**src/rtl/rv_constants.sv**
```systemverilog
// Shared RISC-V constants: ALU op codes plus the serial divider's state
// encoding and iteration count.
package rv_constants;

    localparam logic [4:0] ALU_ADD   = 5'd0;
    localparam logic [4:0] ALU_SUB   = 5'd1;
    localparam logic [4:0] ALU_AND   = 5'd2;
    localparam logic [4:0] ALU_OR    = 5'd3;
    localparam logic [4:0] ALU_XOR   = 5'd4;
    localparam logic [4:0] ALU_SLL   = 5'd5;
    localparam logic [4:0] ALU_SRL   = 5'd6;
    localparam logic [4:0] ALU_SRA   = 5'd7;
    localparam logic [4:0] ALU_SLT   = 5'd8;
    localparam logic [4:0] ALU_SLTU  = 5'd9;
    localparam logic [4:0] ALU_MUL   = 5'd10;
    localparam logic [4:0] ALU_MULH  = 5'd11;
    localparam logic [4:0] ALU_DIV   = 5'd12;
    localparam logic [4:0] ALU_DIVU  = 5'd13;
    localparam logic [4:0] ALU_REM   = 5'd14;
    localparam logic [4:0] ALU_REMU  = 5'd15;

    localparam int DIV_ITERATIONS = 32;
    localparam int DIV_COUNT_W    = 6;

    typedef enum logic [1:0] {
        DIV_IDLE = 2'd0,
        DIV_RUN  = 2'd1,
        DIV_DONE = 2'd2
    } div_state_e;

    function automatic logic is_div_op(input logic [4:0] fn);
        return (fn == ALU_DIV) || (fn == ALU_DIVU) || (fn == ALU_REM) || (fn == ALU_REMU);
    endfunction

    function automatic logic is_signed_div_op(input logic [4:0] fn);
        return (fn == ALU_DIV) || (fn == ALU_REM);
    endfunction

    function automatic logic is_quotient_op(input logic [4:0] fn);
        return (fn == ALU_DIV) || (fn == ALU_DIVU);
    endfunction

endpackage

```
**src/rtl/serial_divider.sv**
```systemverilog
// Fixed-latency restoring divider: one shift-subtract step per cycle on operand
// magnitudes, sign correction applied when the result is latched into DONE.
module serial_divider
    import rv_constants::*;
(
    input  logic        clock,
    input  logic        reset,
    input  logic        start,
    input  logic [4:0]  alu_function,
    input  logic [31:0] operand_a,
    input  logic [31:0] operand_b,
    output logic        busy,
    output logic        done,
    output logic [31:0] result
);

    localparam logic [DIV_COUNT_W-1:0] LAST_COUNT = DIV_COUNT_W'(DIV_ITERATIONS);

    div_state_e             state_q, state_d;
    logic [DIV_COUNT_W-1:0] count_q, count_d;
    logic [31:0]            rem_q, rem_d;
    logic [31:0]            quo_q, quo_d;
    logic [31:0]            divisor_q, divisor_d;
    logic [4:0]             op_q, op_d;
    logic                   a_neg_q, a_neg_d;
    logic                   q_neg_q, q_neg_d;
    logic [31:0]            result_q, result_d;

    logic [32:0] rem_shift;
    logic [32:0] rem_diff;
    logic        in_signed;
    logic        in_a_neg;
    logic        in_b_neg;

    always_comb begin
        state_d   = state_q;
        count_d   = count_q;
        rem_d     = rem_q;
        quo_d     = quo_q;
        divisor_d = divisor_q;
        op_d      = op_q;
        a_neg_d   = a_neg_q;
        q_neg_d   = q_neg_q;
        result_d  = result_q;

        // Dividend bits enter the partial remainder from the top of the quotient
        // register; a clear bit 32 of the difference means the subtract fits.
        rem_shift = {rem_q, quo_q[31]};
        rem_diff  = rem_shift - {1'b0, divisor_q};

        in_signed = is_signed_div_op(alu_function);
        in_a_neg  = in_signed & operand_a[31];
        in_b_neg  = in_signed & operand_b[31];

        case (state_q)
            DIV_IDLE: begin
                if (start && is_div_op(alu_function)) begin
                    state_d   = DIV_RUN;
                    count_d   = '0;
                    rem_d     = '0;
                    op_d      = alu_function;
                    quo_d     = in_a_neg ? (32'd0 - operand_a) : operand_a;
                    divisor_d = in_b_neg ? (32'd0 - operand_b) : operand_b;
                    a_neg_d   = in_a_neg;
                    q_neg_d   = (in_a_neg ^ in_b_neg) && (operand_b != 32'd0);
                end
            end
            DIV_RUN: begin
                if (count_q == LAST_COUNT) begin
                    state_d = DIV_DONE;
                    // Divide-by-zero and signed overflow fall out of the plain
                    // magnitude division, so only the sign fix-up is needed here.
                    if (is_quotient_op(op_q)) begin
                        result_d = q_neg_q ? (32'd0 - quo_q) : quo_q;
                    end else begin
                        result_d = a_neg_q ? (32'd0 - rem_q) : rem_q;
                    end
                end else begin
                    count_d = count_q + 1'b1;
                    if (!rem_diff[32]) begin
                        rem_d = rem_diff[31:0];
                        quo_d = {quo_q[30:0], 1'b1};
                    end else begin
                        rem_d = rem_shift[31:0];
                        quo_d = {quo_q[30:0], 1'b0};
                    end
                end
            end
            DIV_DONE: begin
                state_d = DIV_IDLE;
            end
            default: begin
                state_d = DIV_IDLE;
            end
        endcase
    end

    always_ff @(posedge clock) begin
        if (reset) begin
            state_q   <= DIV_IDLE;
            count_q   <= '0;
            rem_q     <= '0;
            quo_q     <= '0;
            divisor_q <= '0;
            op_q      <= '0;
            a_neg_q   <= 1'b0;
            q_neg_q   <= 1'b0;
            result_q  <= '0;
        end else begin
            state_q   <= state_d;
            count_q   <= count_d;
            rem_q     <= rem_d;
            quo_q     <= quo_d;
            divisor_q <= divisor_d;
            op_q      <= op_d;
            a_neg_q   <= a_neg_d;
            q_neg_q   <= q_neg_d;
            result_q  <= result_d;
        end
    end

    assign busy   = (state_q != DIV_IDLE);
    assign done   = (state_q == DIV_DONE);
    assign result = result_q;

endmodule

```
**config.mk**
```make
export PLATFORM = asap7
export DESIGN_NAME = serial_divider
export DESIGN_NICKNAME = d
export VERILOG_FILES = /design/src/rtl/rv_constants.sv /design/src/rtl/serial_divider.sv
export SDC_FILE = /design/constraint.sdc
export NUM_CORES = 1
export LEC_CHECK = 0
export BUFFER_PORTS_ARGS = -buffer_cell BUFx2_ASAP7_75t_R
export CORE_MARGIN = 0.5
export CORE_UTILIZATION = 25
export CORNER = TC
export DETAILED_ROUTE_END_ITERATION = 16
export HOLD_SLACK_MARGIN = 3.0
export SYNTH_ARGS = -nofsm -noshare
export SYNTH_HDL_FRONTEND = slang
export SYNTH_SLANG_ARGS = --single-unit
```
**constraint.sdc**
```tcl
# times in ps, capacitances in fF
create_clock -name clock -period 719 [get_ports clock]
set_input_delay 35.95 -clock clock [delete_from_list [all_inputs] [get_ports clock]]
set_output_delay 35.95 -clock clock [all_outputs]
set_load 5 [all_outputs]
```
# Word-level counts from Yosys, hierarchy flattened
# Cells that the tools add are included.
# op_classes
n_eq_ne,12
bitwise_logic,3
add_sub_neg,6
reduce_logical,15
muxes,19
# op_table
cell,count
32-bit 2-to-1 mux,10
32-bit case mux with 2 select lines,2
"1-bit by 32-bit subtractor with 32-bit output, first input constant",4
33-bit by 32-bit subtractor with 33-bit output,1
32-bit nonzero test,1
"5-bit by 4-bit == test with 1-bit output, second input constant",6
6-bit 2-to-1 mux,2
6-bit case mux with 2 select lines,1
"6-bit by 1-bit adder with 6-bit output, second input constant",1
"6-bit == test, second input constant",1
"2-bit != test, second input constant",3
2-bit AND reduction,3
1-bit logical OR,5
2-bit 2-to-1 mux,2
2-bit case mux with 2 select lines,1
2-bit nonzero test,2
3-bit AND reduction,1
1-bit AND,2
"2-bit by 1-bit == test with 1-bit output, second input constant",1
"2-bit == test, second input constant",1
1-bit logical AND,2
2-bit zero test,1
1-bit 2-to-1 mux,1
1-bit bitwise XOR,1
# word_totals
inputBits,72
word_cells,64
output_inout_bits,34
ff_bits,143

# Depth between registers and ports, before layout
# Gate-level depths: netlist of the first run.
# logic_depth
depth_word,7
depth_mapped,15
ltp_nobuf,13

# Worst setup path after synthesis of the first run
# Ideal clock, no wire load.
# synth_timing
kind,register to register
startpoint,register rem_q[0]
endpoint,register rem_q[23]
slack_ps,232.6
setup_ps,21.3
path_stages_with_launch,16
synth_period_minus_slack_ps,486.4
t_required_ps,697.7
n_path_buf,3
arrival_time_ps,465.1
cell_sequence,DFFHQNx1 > BUFx2 > INVx1 > FAx1 > INVx1 > OA211x2 > OA31x2 > OR2x2 > AO21x1 > AND5x1 > OR3x1 > BUFx2 > NAND2x1 > BUFx2 > NAND2x1 > OAI21x1
# synth_via
elab_chain_len,4
# synth_rtl
element,line,source
"start, declared",serial_divider.sv:21,"logic [31:0] rem_q, rem_d;"
"start signal, assigned",serial_divider.sv:112,rem_q <= rem_d;
33-bit by 32-bit subtractor with 33-bit output,serial_divider.sv:49,"rem_diff = rem_shift - {1'b0, divisor_q};"
32-bit 2-to-1 mux,serial_divider.sv:80,if (!rem_diff[32]) begin
32-bit 2-to-1 mux,serial_divider.sv:69,if (count_q == LAST_COUNT) begin
32-bit case mux with 2 select lines,serial_divider.sv:55,case (state_q)
# Every way passes these cells. The select of a mux whose other input is x is not followed.
# A chain may end at the register's enable or synchronous reset.

# Final worst setup path of the first run
# layout_timing
startpoint,register rem_q[0]
endpoint,register rem_q[24]
# Same word-level chain as after synthesis.

==> metrics.txt, run 1 <==
Sw Ratio=between 30% and 40%; synth unique cells=34; Inst Count DP=1647; Logic pwr share=29.5%; Vias=13100; WL/cell=2.609 um; Initial DRC Count=302; fin worst setup slack=163.2 ps; post-synth net total=around 1500; setup slack, reg-to-reg=163 ps; Overall Global Routing Usage=7.194%; clock root buffer=BUFx8; max cap viols=0; unrepaired setup endpoints after global routing=no; site row count=96; Mean Syn Cell Area=0.1231 um2; adder-cell share of the synthesized area=1.357%; Final Hold Viols=0; post-synthesis xor/xnor area fraction=between 10% and 20%; CORE AREA=between 600 and 700 um2; Starting Density=~25%; I/O pins=106; main combinational cell family by area after synthesis=compound AO/OA/AOI/OAI gates; DP Worst Slack=roughly 170 ps; Clock Latency Late Sink=82 ps; clock-pin slew on the worst setup and hold paths=14 ps; Crit. End Element=flip-flop; fillcell total=3000; Slew @ Worst Pin=218.8 ps; outcome=finished, final reports clean; Hold WC Path Type=primary input to flip-flop; Compound-Gate Fraction of Synth Area=27.90%; CP Max Fanout=12; Finished Layout Cells=1691; largest net degree at the start of global routing=80; power per standard cell area=4454 nW/um2; vias in the first global route=around 12000; clock share of power=between 30 and 40%; CP Launch Type=flip-flop; most common cell after layout, fill and taps aside=DFFHQNx1; Vias/cell=7.748; most frequent cells in the layout=142 x DFFHQNx1, 133 x XNOR2x2, 132 x AO21x1, 117 x BUFx2, 104 x INVx1; n_diodes=0; simple-gate portion of the synthesized area=22.40%; post-DP HPWL=3.446 mm; first-pass GRT wire length=6.642 mm; fraction of layout cells with a size suffix above 1=42.97%; die width=approximately 27 um; htree depth=4; drt first pass iters=6; max-slew violations=0; minimum clock period=about 560 ps; static leakage=189.4 nW; Worst Clk Skew=7.473 ps; Post-Syn Area=169.7 um2; warnings from Yosys=1; setup violators final=0; worst rel slew slack=31.62%; Port Buf Inserts=105; worst path required time=783 ps; die area=between 700 and 800 um2; final WL=4.412 mm; Seq/Total Area, Yosys=24.40%; CTS tree=built; Layout area overhead=11.28%; clk sinks=about 140; post-CTS setup buffers=0; Max clock buf depth=2; Sw Pwr=0.2605 mW; antenna-violating nets left=0; Overflow after GRT=0; total clock buffers created by CTS=17; Die Y=around 27 um; Seq cells post-synth=142; Worst Setup Path Type=flip-flop to flip-flop; placer congestion estimate=0.5799; sequential share of power=30.7%; internal power=0.5805 mW; Synth Instances=1379; remaining routing DRC violations=0; Fmax=between 1.5 and 2 GHz; TNS Setup=0 ps; peak supply drop=2.132 mV; # nets final=1510; fin crit share=77.31%; CP arrival=620 ps
[flip-flops by register name (all words and copies together), names as in the netlist]
name	flops
q_neg_q	1
result	32
op_q	4
a_neg_q	1
quo_q	32
rem_q	32
divisor_q	32
count_q	6
state_q	2
[cells by family (layout without fill, tap and decap cells)]
group,count (synthesis),count (layout)
xor gates and xnor gates,184,184
adders and majority gates,17,17
and+or+nand+nor,422,422
buffers and inverters,194,265
AOI/OAI and AO/OA,420,420
DFF,142,142
[stage by stage]
stage               hold WS, ps  power, mW  cell area (um2)  util (%)
floorplan                 44.08     0.4782            169.7         -
global placement          58.73     0.5088            178.9     26.57
detailed placement        58.09     0.5099            178.9     26.57
CTS                       3.255     0.8415            188.9     28.05
global route              3.019     0.8605            188.9     28.05
finish                    4.074     0.8412            188.9     28.05
[cells in the mapped netlist]
cell | instances | share of area (%)
DFFHQNx1 | 142 | 24
XNOR2x2 | 133 | 13
AO21x1 | 132 | 6.8
INVx1 | 105 | 2.7
NAND2x1 | 95 | 4.9
OA211x2 | 94 | 6.5
BUFx2 | 89 | 3.8
AND2x2 | 78 | 4.0
OR3x1 | 68 | 3.5
OA21x2 | 65 | 3.9
AND3x1 | 63 | 3.2
XOR2x2 | 48 | 4.5
NOR2x1 | 44 | 2.3
AOI211x1 | 33 | 3.4
AO32x1 | 30 | 2.1
OAI21x1 | 25 | 1.7
AND4x1 | 22 | 1.3
OR2x2 | 22 | 1.1
MAJx2 | 16 | 1.2
OR4x1 | 16 | 0.96
AO221x1 | 12 | 1.0
AOI21x1 | 12 | 0.82
AND5x1 | 9 | 0.62
AO22x1 | 6 | 0.46
AOI221x1 | 5 | 0.60
OA33x2 | 3 | 0.26
XNOR2x1 | 3 | 0.31
NOR3x1 | 2 | 0.19
OR5x1 | 2 | 0.14
AO211x2 | 1 | 0.14
FAx1 | 1 | 0.12
NAND3x1 | 1 | 0.095
OA222x2 | 1 | 0.10
OA31x2 | 1 | 0.13
[power by group through the flow]
stage | Sequential [mW] | Clock, mW | Combinational, mW
after detailed placement | 0.265 | 0 | 0.245
after global placement | 0.265 | 0 | 0.244
final | 0.258 | 0.335 | 0.248
after global routing | 0.259 | 0.345 | 0.257
after CTS | 0.258 | 0.337 | 0.247
after floorplan | 0.261 | 0 | 0.218
[per-layer routing]
| layer | up-vias | wire [um] | track usage (%) |
|---|---|---|---|
| M7 | - | 0 | 0 |
| M6 | 0 | 0 | 0 |
| M5 | 0 | 68 | 1.242 |
| M4 | 85 | 323 | 1.636 |
| M3 | 714 | 2154 | 14.34 |
| M2 | 7318 | 1866 | 17.70 |
| M1 | 4985 | - | - |
[worst paths after layout]
path,start,endpoint,depth (start not counted)
max,rem_q[0],rem_q[24],12
min reg2reg,result[31],result[31],1
max reg2reg,rem_q[0],rem_q[24],12
min,operand_a[0],quo_q[0],3
[cell type report]
type                       instances  area (um2)  share of cell area (%)
timing repair buffer             128       9.492                   5.026
multi-input combinational       1043       117.2                   62.07
sequential                       142       41.41                   21.93
clock buffer                      20       6.386                   3.381
inverter                         105       4.607                   2.440
tap                              241       7.028                   3.721
clock inverter                    12       2.712                   1.436
[timing repair]
item / CTS / global route
hold buffers: 12 / 0
gates resized for setup: 0 / 0
hold endpoints to repair: 9 / 0
[worst max-delay path, cell delays in order, from the launching register on]
cell      delay (ps)
DFFHQNx1          76
INVx1             34
FAx1              47
INVx1             14
OA211x2           42
OA31x2            26
OR2x2             29
AO21x1            30
AND5x1            34
OR3x1             63
NAND2x1           75
AND2x2            45
AO21x1            21
No activity file was read; power rests on OpenSTA's default activity.
==> run 2: changes to the inputs <==
==> constraint.sdc (replaced) <==
# times in ps, capacitances in fF
create_clock -name clock -period 559 [get_ports clock]
set_input_delay 27.95 -clock clock [delete_from_list [all_inputs] [get_ports clock]]
set_output_delay 27.95 -clock clock [all_outputs]
set_load 5 [all_outputs]
==> run 2 against run 1 <==
Effect of this change: sequential cell count unchanged; sequential power up 29%; non-clock buffer count rose by 29; clock skew grew 0.65 ps; first-iteration DRC count grew 13%; total power increased by 27%; maximum frequency is 4.8% higher; register-to-register slack lost 130 ps; clock-buffer cell count decreased by 1; utilization rose by 0.41 points; design area rose by 1.5%; setup slack lost 130 ps; largest cell class unchanged; highest routed layer unchanged.
==> metrics.txt, run 2 (same netlist as run 1, synthesis figures left out) <==
outcome=finished, final reports clean; worst rel slew slack=30.55% (-1.1 points); CP Max Fanout=12 (unchanged); largest stage delay on the critical path=66 ps (-10 ps); Fmax=1.886 GHz (+4.8%); setup violators final=0 (unchanged); slowest cell on the critical path=OR3x1; minimum clock period=530.2 ps (-25.64 ps); vias in the first global route=11900 (+1.0%); Worst Setup Path Type=flip-flop to flip-flop; crit path cell chain=INVx1 -> NAND2x1 -> FAx1 -> INVx1 -> OA211x2 -> OA31x2 -> OR2x2 -> AO21x1 -> AND5x1 -> OR3x1 -> NAND2x1 -> BUFx3 -> OA21x2 -> AOI221x1; clock share of power=38.8% (-1.0 points); clock-pin slew on the worst setup and hold paths=15 ps (about the same); static leakage=193.1 nW (+1.9%); most frequent cells in the layout=142 x DFFHQNx1, 133 x XNOR2x2, 132 x AO21x1, 131 x BUFx2, 104 x INVx1; fin crit share=94.85% (+18 points); largest net degree at the start of global routing=53 (-34%); remaining routing DRC violations=0 (unchanged); max-slew violations=0 (unchanged); sequential share of power=30.9% (+0.2 points); Crit. End Element=flip-flop; Pwr Total=1.072 mW (+27%); I/O pins=106 (unchanged); CTS tree=built; site row count=96 (unchanged); Final Hold Viols=0 (unchanged); CP arrival=596 ps (-23 ps); critical path buffer and inverter count=3 (+1); internal power=0.7344 mW (+27%); Port Buf Inserts=105 (unchanged); post-DP HPWL=3.567 mm (+3.5%); Logic pwr share=30.3% (+0.8 points); TNS Setup=0 ps (unchanged); unrepaired setup endpoints after global routing=no; peak supply drop=2.918 mV (+37%); Starting Density=25.21% (unchanged); Initial DRC Count=340 (+13%); drt first pass iters=4 (-2); clock root buffer=BUFx8; clk sinks=142 (unchanged); WL/cell=2.609 um (about the same); max cap viols=0 (unchanged); CORE AREA=673.2 um2 (unchanged); Vias=13200 (+0.78%); worst path required time=625 ps (-158 ps); Vias/cell=7.677 (-0.92%); M2 usage=17.50% (-0.20 points); M3 GRT Util=14.18% (-0.16 points); Overflow after GRT=0 (unchanged); die width=27.05 um (unchanged); M4 GRT Util=1.404% (-0.23 points); busiest grt layer=M2; CP top delay family=simple AND/OR/NAND/NOR gates; most common cell after layout, fill and taps aside=DFFHQNx1; Resized cells post-CTS=0 (unchanged); final WL=4.487 mm (+1.7%); fraction of layout cells with a size suffix above 1=44.08% (+1.1 points); Slew @ Worst Pin=222.2 ps (+3.422 ps); Sw Ratio=31.47% (+0.50 points); fillcell total=3027 (+0.90%); # nets final=1539 (+1.9%); register area=41.41 um2 (unchanged); Die Y=27.05 um (unchanged); power per standard cell area=5594 nW/um2 (+26%); post-CTS setup buffers=0 (unchanged); Max clock buf depth=2 (unchanged); Hold WC Path Type=primary input to flip-flop; CP Launch Type=flip-flop; first-pass GRT wire length=6.670 mm (+0.42%); Layout area overhead=12.91%; n_diodes=0 (unchanged); multi-input logic area=117.2 um2 (unchanged); Clock Latency Late Sink=81 ps (about the same); die area=731.9 um2 (unchanged); total clock buffers created by CTS=17 (unchanged); htree depth=4 (unchanged); Overall Global Routing Usage=7.263% (+0.068 points); Sw Pwr=0.3373 mW (+29%); Worst Clk Skew=8.123 ps (+0.6504 ps); placer congestion estimate=0.6032 (+4.0%); antenna-violating nets left=0 (unchanged)
## run 2: cell types whose count changed in the layout (fill, tap and decap cells not counted), sizes merged
cell and delta:
INV -2, BUF +28, CKINVDC +3
## run 2: final timing paths
kind | start | end | slack, ps | depth (start not counted)
hold / removal | operand_a[14] | quo_q[14] | 7 | 4
setup / recovery | divisor_q[0] | rem_q[17] | 29 | 14
setup reg to reg | divisor_q[0] | rem_q[17] | 29 | 14
hold reg to reg | result[18] | result[18] | 59 | 1
## run 2: cell type report
type	count	area share, %
clock buffers	19	3.104
inverters	105	2.404
repair buffers	157	6.262
well taps	241	3.667
flip-flops and latches	142	21.61
clock inverters	13	1.780
multi-input cells	1043	61.17
## run 2: metrics by stage
step / worst slack, ps / std cells / instance area [um2] / hold WS [ps] / utilization (%)
3_3_place_gp: 50.00 / 1662 / 180.4 / 58.49 / 26.79
3_5_place_dp: 43.09 / 1662 / 180.4 / 58.72 / 26.79
6_report: 28.82 / 1720 / 191.6 / 6.901 / 28.46
2_1_floorplan: 72.56 / 1379 / 169.7 / 36.08 / -
4_1_cts: 34.27 / 1720 / 191.6 / 3.062 / 28.46
5_1_grt: 13.97 / 1720 / 191.6 / 3.662 / 28.46
## run 2: tightest hold or removal path, cell delays in order
cell      delay (ps)
BUFx2             17
XNOR2x2           22
OA211x2           24
AOI211x1           9
## run 2: power by group through the flow
| stage | sequential (mW) | combinational [mW] | clock [mW] |
|---|---|---|---|
| 3_3_place_gp | 0.340 | 0.318 | 0 |
| 6_report | 0.332 | 0.325 | 0.415 |
| 5_1_grt | 0.332 | 0.337 | 0.429 |
| 4_1_cts | 0.332 | 0.323 | 0.418 |
| 3_5_place_dp | 0.341 | 0.320 | 0 |
| 2_1_floorplan | 0.335 | 0.280 | 0 |
## run 2: routing by layer
layer,wire length (um),share of wire [%]
M3,2128,47
M7,0,0
M2,1853,41
M5,167,3.7
M6,0,0
M4,337,7.5
## run 2: repair_timing
| item | 4_1_cts | 5_1_grt |
|---|---|---|
| setup endpoints to repair | 0 | 0 |
| hold endpoints to repair | 18 | 0 |
| hold buffers | 26 | 0 |
==> run 3: changes to the inputs <==
--- a/config.mk
+++ b/config.mk
@@ -9,8 +9,10 @@
 export CORE_MARGIN = 0.5
 export CORE_UTILIZATION = 25
 export CORNER = TC
+export CTS_BUF_LIST = BUFx4_ASAP7_75t_R
 export DETAILED_ROUTE_END_ITERATION = 16
 export HOLD_SLACK_MARGIN = 3.0
+export MAX_ROUTING_LAYER = M5
 export SYNTH_ARGS = -nofsm -noshare
 export SYNTH_HDL_FRONTEND = slang
 export SYNTH_SLANG_ARGS = --single-unit
==> run 3 against run 2 <==
Effect of this change: critical path depth unchanged; sequential power shrank 2%; largest power group is now combinational cells; design area decreased by 0.99%; largest cell class unchanged; register-to-register slack improved by 4 ps; hold slack improved by 2.9 ps.
==> metrics.txt, run 3 (same netlist as run 1, synthesis figures left out) <==
Fmax=1.901 GHz (+0.80%); final WL=4.523 mm (+0.80%); Die Y=27.05 um (unchanged); Initial DRC Count=362 (+6.5%); power per standard cell area=4662 nW/um2 (-17%); fin worst setup slack=33.04 ps (+4.224 ps); CP Max Fanout=12 (unchanged); outcome=finished, final reports clean; Worst Clk Skew=8.435 ps (+0.3118 ps); Hold WC Path Type=primary input to flip-flop; Layout area overhead=11.80%; die width=27.05 um (unchanged); max-slew violations=0 (unchanged); register area=41.41 um2 (unchanged); Sw Ratio=36.13% (+4.7 points); WL M2=1.879 mm (+1.4%); max cap viols=0 (unchanged); largest net degree at the start of global routing=53 (unchanged); Crit. End Element=flip-flop; Vias/cell=7.620 (-0.74%); multi-input logic area=117.2 um2 (unchanged); sequential share of power=37.0% (+6.1 points); M3 routed WL=2.155 mm (+1.3%); static leakage=188.2 nW (-2.5%); clock share of power=25.8% (-13 points); antenna-violating nets left=0 (unchanged); minimum clock period=526.0 ps (-4.224 ps); drt first pass iters=5 (+1); setup slack, reg-to-reg=33 ps (+4 ps); # nets final=1569 (+1.9%); peak supply drop=1.638 mV (-44%); fillcell total=3064 (+1.2%); total clock buffers created by CTS=17 (unchanged); Clock Latency Late Sink=83 ps (+2 ps); I/O pins=106 (unchanged); Vias=13340 (+0.99%); post-CTS setup buffers=0 (unchanged); Final Hold Viols=0 (unchanged); DP Worst Slack=43.10 ps (+0.01120 ps); unrepaired setup endpoints after global routing=no; CP Launch Type=flip-flop; remaining routing DRC violations=0 (unchanged); Logic pwr share=37.2% (+6.9 points); WL/cell=2.585 um (-0.93%); Worst Setup Path Type=flip-flop to flip-flop; Slew @ Worst Pin=234.2 ps (+11.94 ps); clock root buffer=BUFx4; internal power=0.5648 mW (-23%); M4 Wirelength=326 um (-3.3%); CORE AREA=673.2 um2 (unchanged); clock-pin slew on the worst setup and hold paths=31 ps (+16 ps); Overflow after GRT=0 (unchanged); die area=731.9 um2 (unchanged); Port Buf Inserts=105 (unchanged); post-DP HPWL=3.582 mm (+0.42%); site row count=96 (unchanged); worst path required time=631 ps (+6 ps); first-pass GRT wire length=6.716 mm (+0.69%); placer congestion estimate=0.6689 (+11%); CTS tree=built; worst rel slew slack=26.82% (-3.7 points); Starting Density=25.21% (unchanged); CP arrival=598 ps (+2 ps); most common cell after layout, fill and taps aside=BUFx2; Sw Pwr=0.3195 mW (-5.3%); clk sinks=142 (unchanged); TNS Setup=0 ps (unchanged); Overall Global Routing Usage=9.511% (+2.2 points); fin crit share=94.09% (-0.76 points); Max clock buf depth=2 (unchanged); setup violators final=0 (unchanged); fraction of layout cells with a size suffix above 1=45.20% (+1.1 points); vias in the first global route=11920 (+0.18%); n_diodes=0 (unchanged); most frequent cells in the layout=161 x BUFx2, 142 x DFFHQNx1, 133 x XNOR2x2, 132 x AO21x1, 104 x INVx1; htree depth=4 (unchanged)
## run 3: changes by cell type in the layout (fill, tap and decap cells not counted), moves of 2 or more
cell / previous run / this run
CKINVDCx5p33: 4 / 1
BUFx2: 131 / 161
INVx4: 0 / 2
INVx8: 0 / 3
BUFx4: 0 / 17
BUFx16f: 16 / 0
## run 3: power by group through the flow
stage	combinational [mW]	clock [mW]	sequential [mW]
floorplan	0.280	0	0.335
global placement	0.318	0	0.340
detailed placement	0.320	0	0.341
CTS	0.327	0.230	0.327
global route	0.341	0.240	0.328
finish	0.329	0.228	0.327
## run 3: what timing repair did
| action | CTS | global route |
|---|---|---|
| setup endpoints to repair | 0 | 0 |
| hold buffers | 53 | 3 |
| resized for setup | 0 | 0 |
| hold endpoints to repair | 41 | 3 |
## run 3: path summary, 6_finish.rpt
check	start	to	depth (start not counted)
min	operand_b[1]	divisor_q[1]	3
max reg2reg	divisor_q[0]	rem_q[17]	14
max	divisor_q[0]	rem_q[17]	14
min reg2reg	result[13]	result[13]	1
## run 3: area by class of cell
cell class	count	share of cell area (%)
tap	241	3.704
timing repair buffer	187	7.477
clock buffer	17	0.9145
inverter	105	2.428
multi-input combinational	1043	61.78
sequential	142	21.82
clock inverter	15	1.867
## run 3: stage by stage
stage                     instance area, um2  utilization (%)  hold WS (ps)  std cells  power [mW]
after floorplan                        169.7                -         36.08       1379      0.6151
after global placement                 180.4            26.79         59.22       1662      0.6588
after detailed placement               180.4            26.79         59.09       1662      0.6602
after CTS                              189.5            28.15         3.506       1747      0.8837
after global routing                   189.7            28.18         3.224       1750      0.9093
final                                  189.7            28.18         9.795       1750      0.8845
## run 3: metal layers
layer / part of all wire (%) / GRT usage, % / vias up
M2: 42 / 17.67 / 7433
M6: 0 / - / 0
M7: 0 / - / -
M1: - / - / 5101
M3: 48 / 14.35 / 689
M4: 7.2 / 1.525 / 112
M5: 3.6 / 2.129 / 0
## run 3: worst max-delay path, cell delays in order (launching register included)
cell      delay, ps
DFFHQNx1         64
INVx1            24
NAND2x1          16
FAx1             40
INVx1            14
OA211x2          42
OA31x2           26
OR2x2            28
AO21x1           31
AND5x1           35
OR3x1            65
NAND2x1          53
BUFx3            37
OA21x2           25
AOI221x1         14
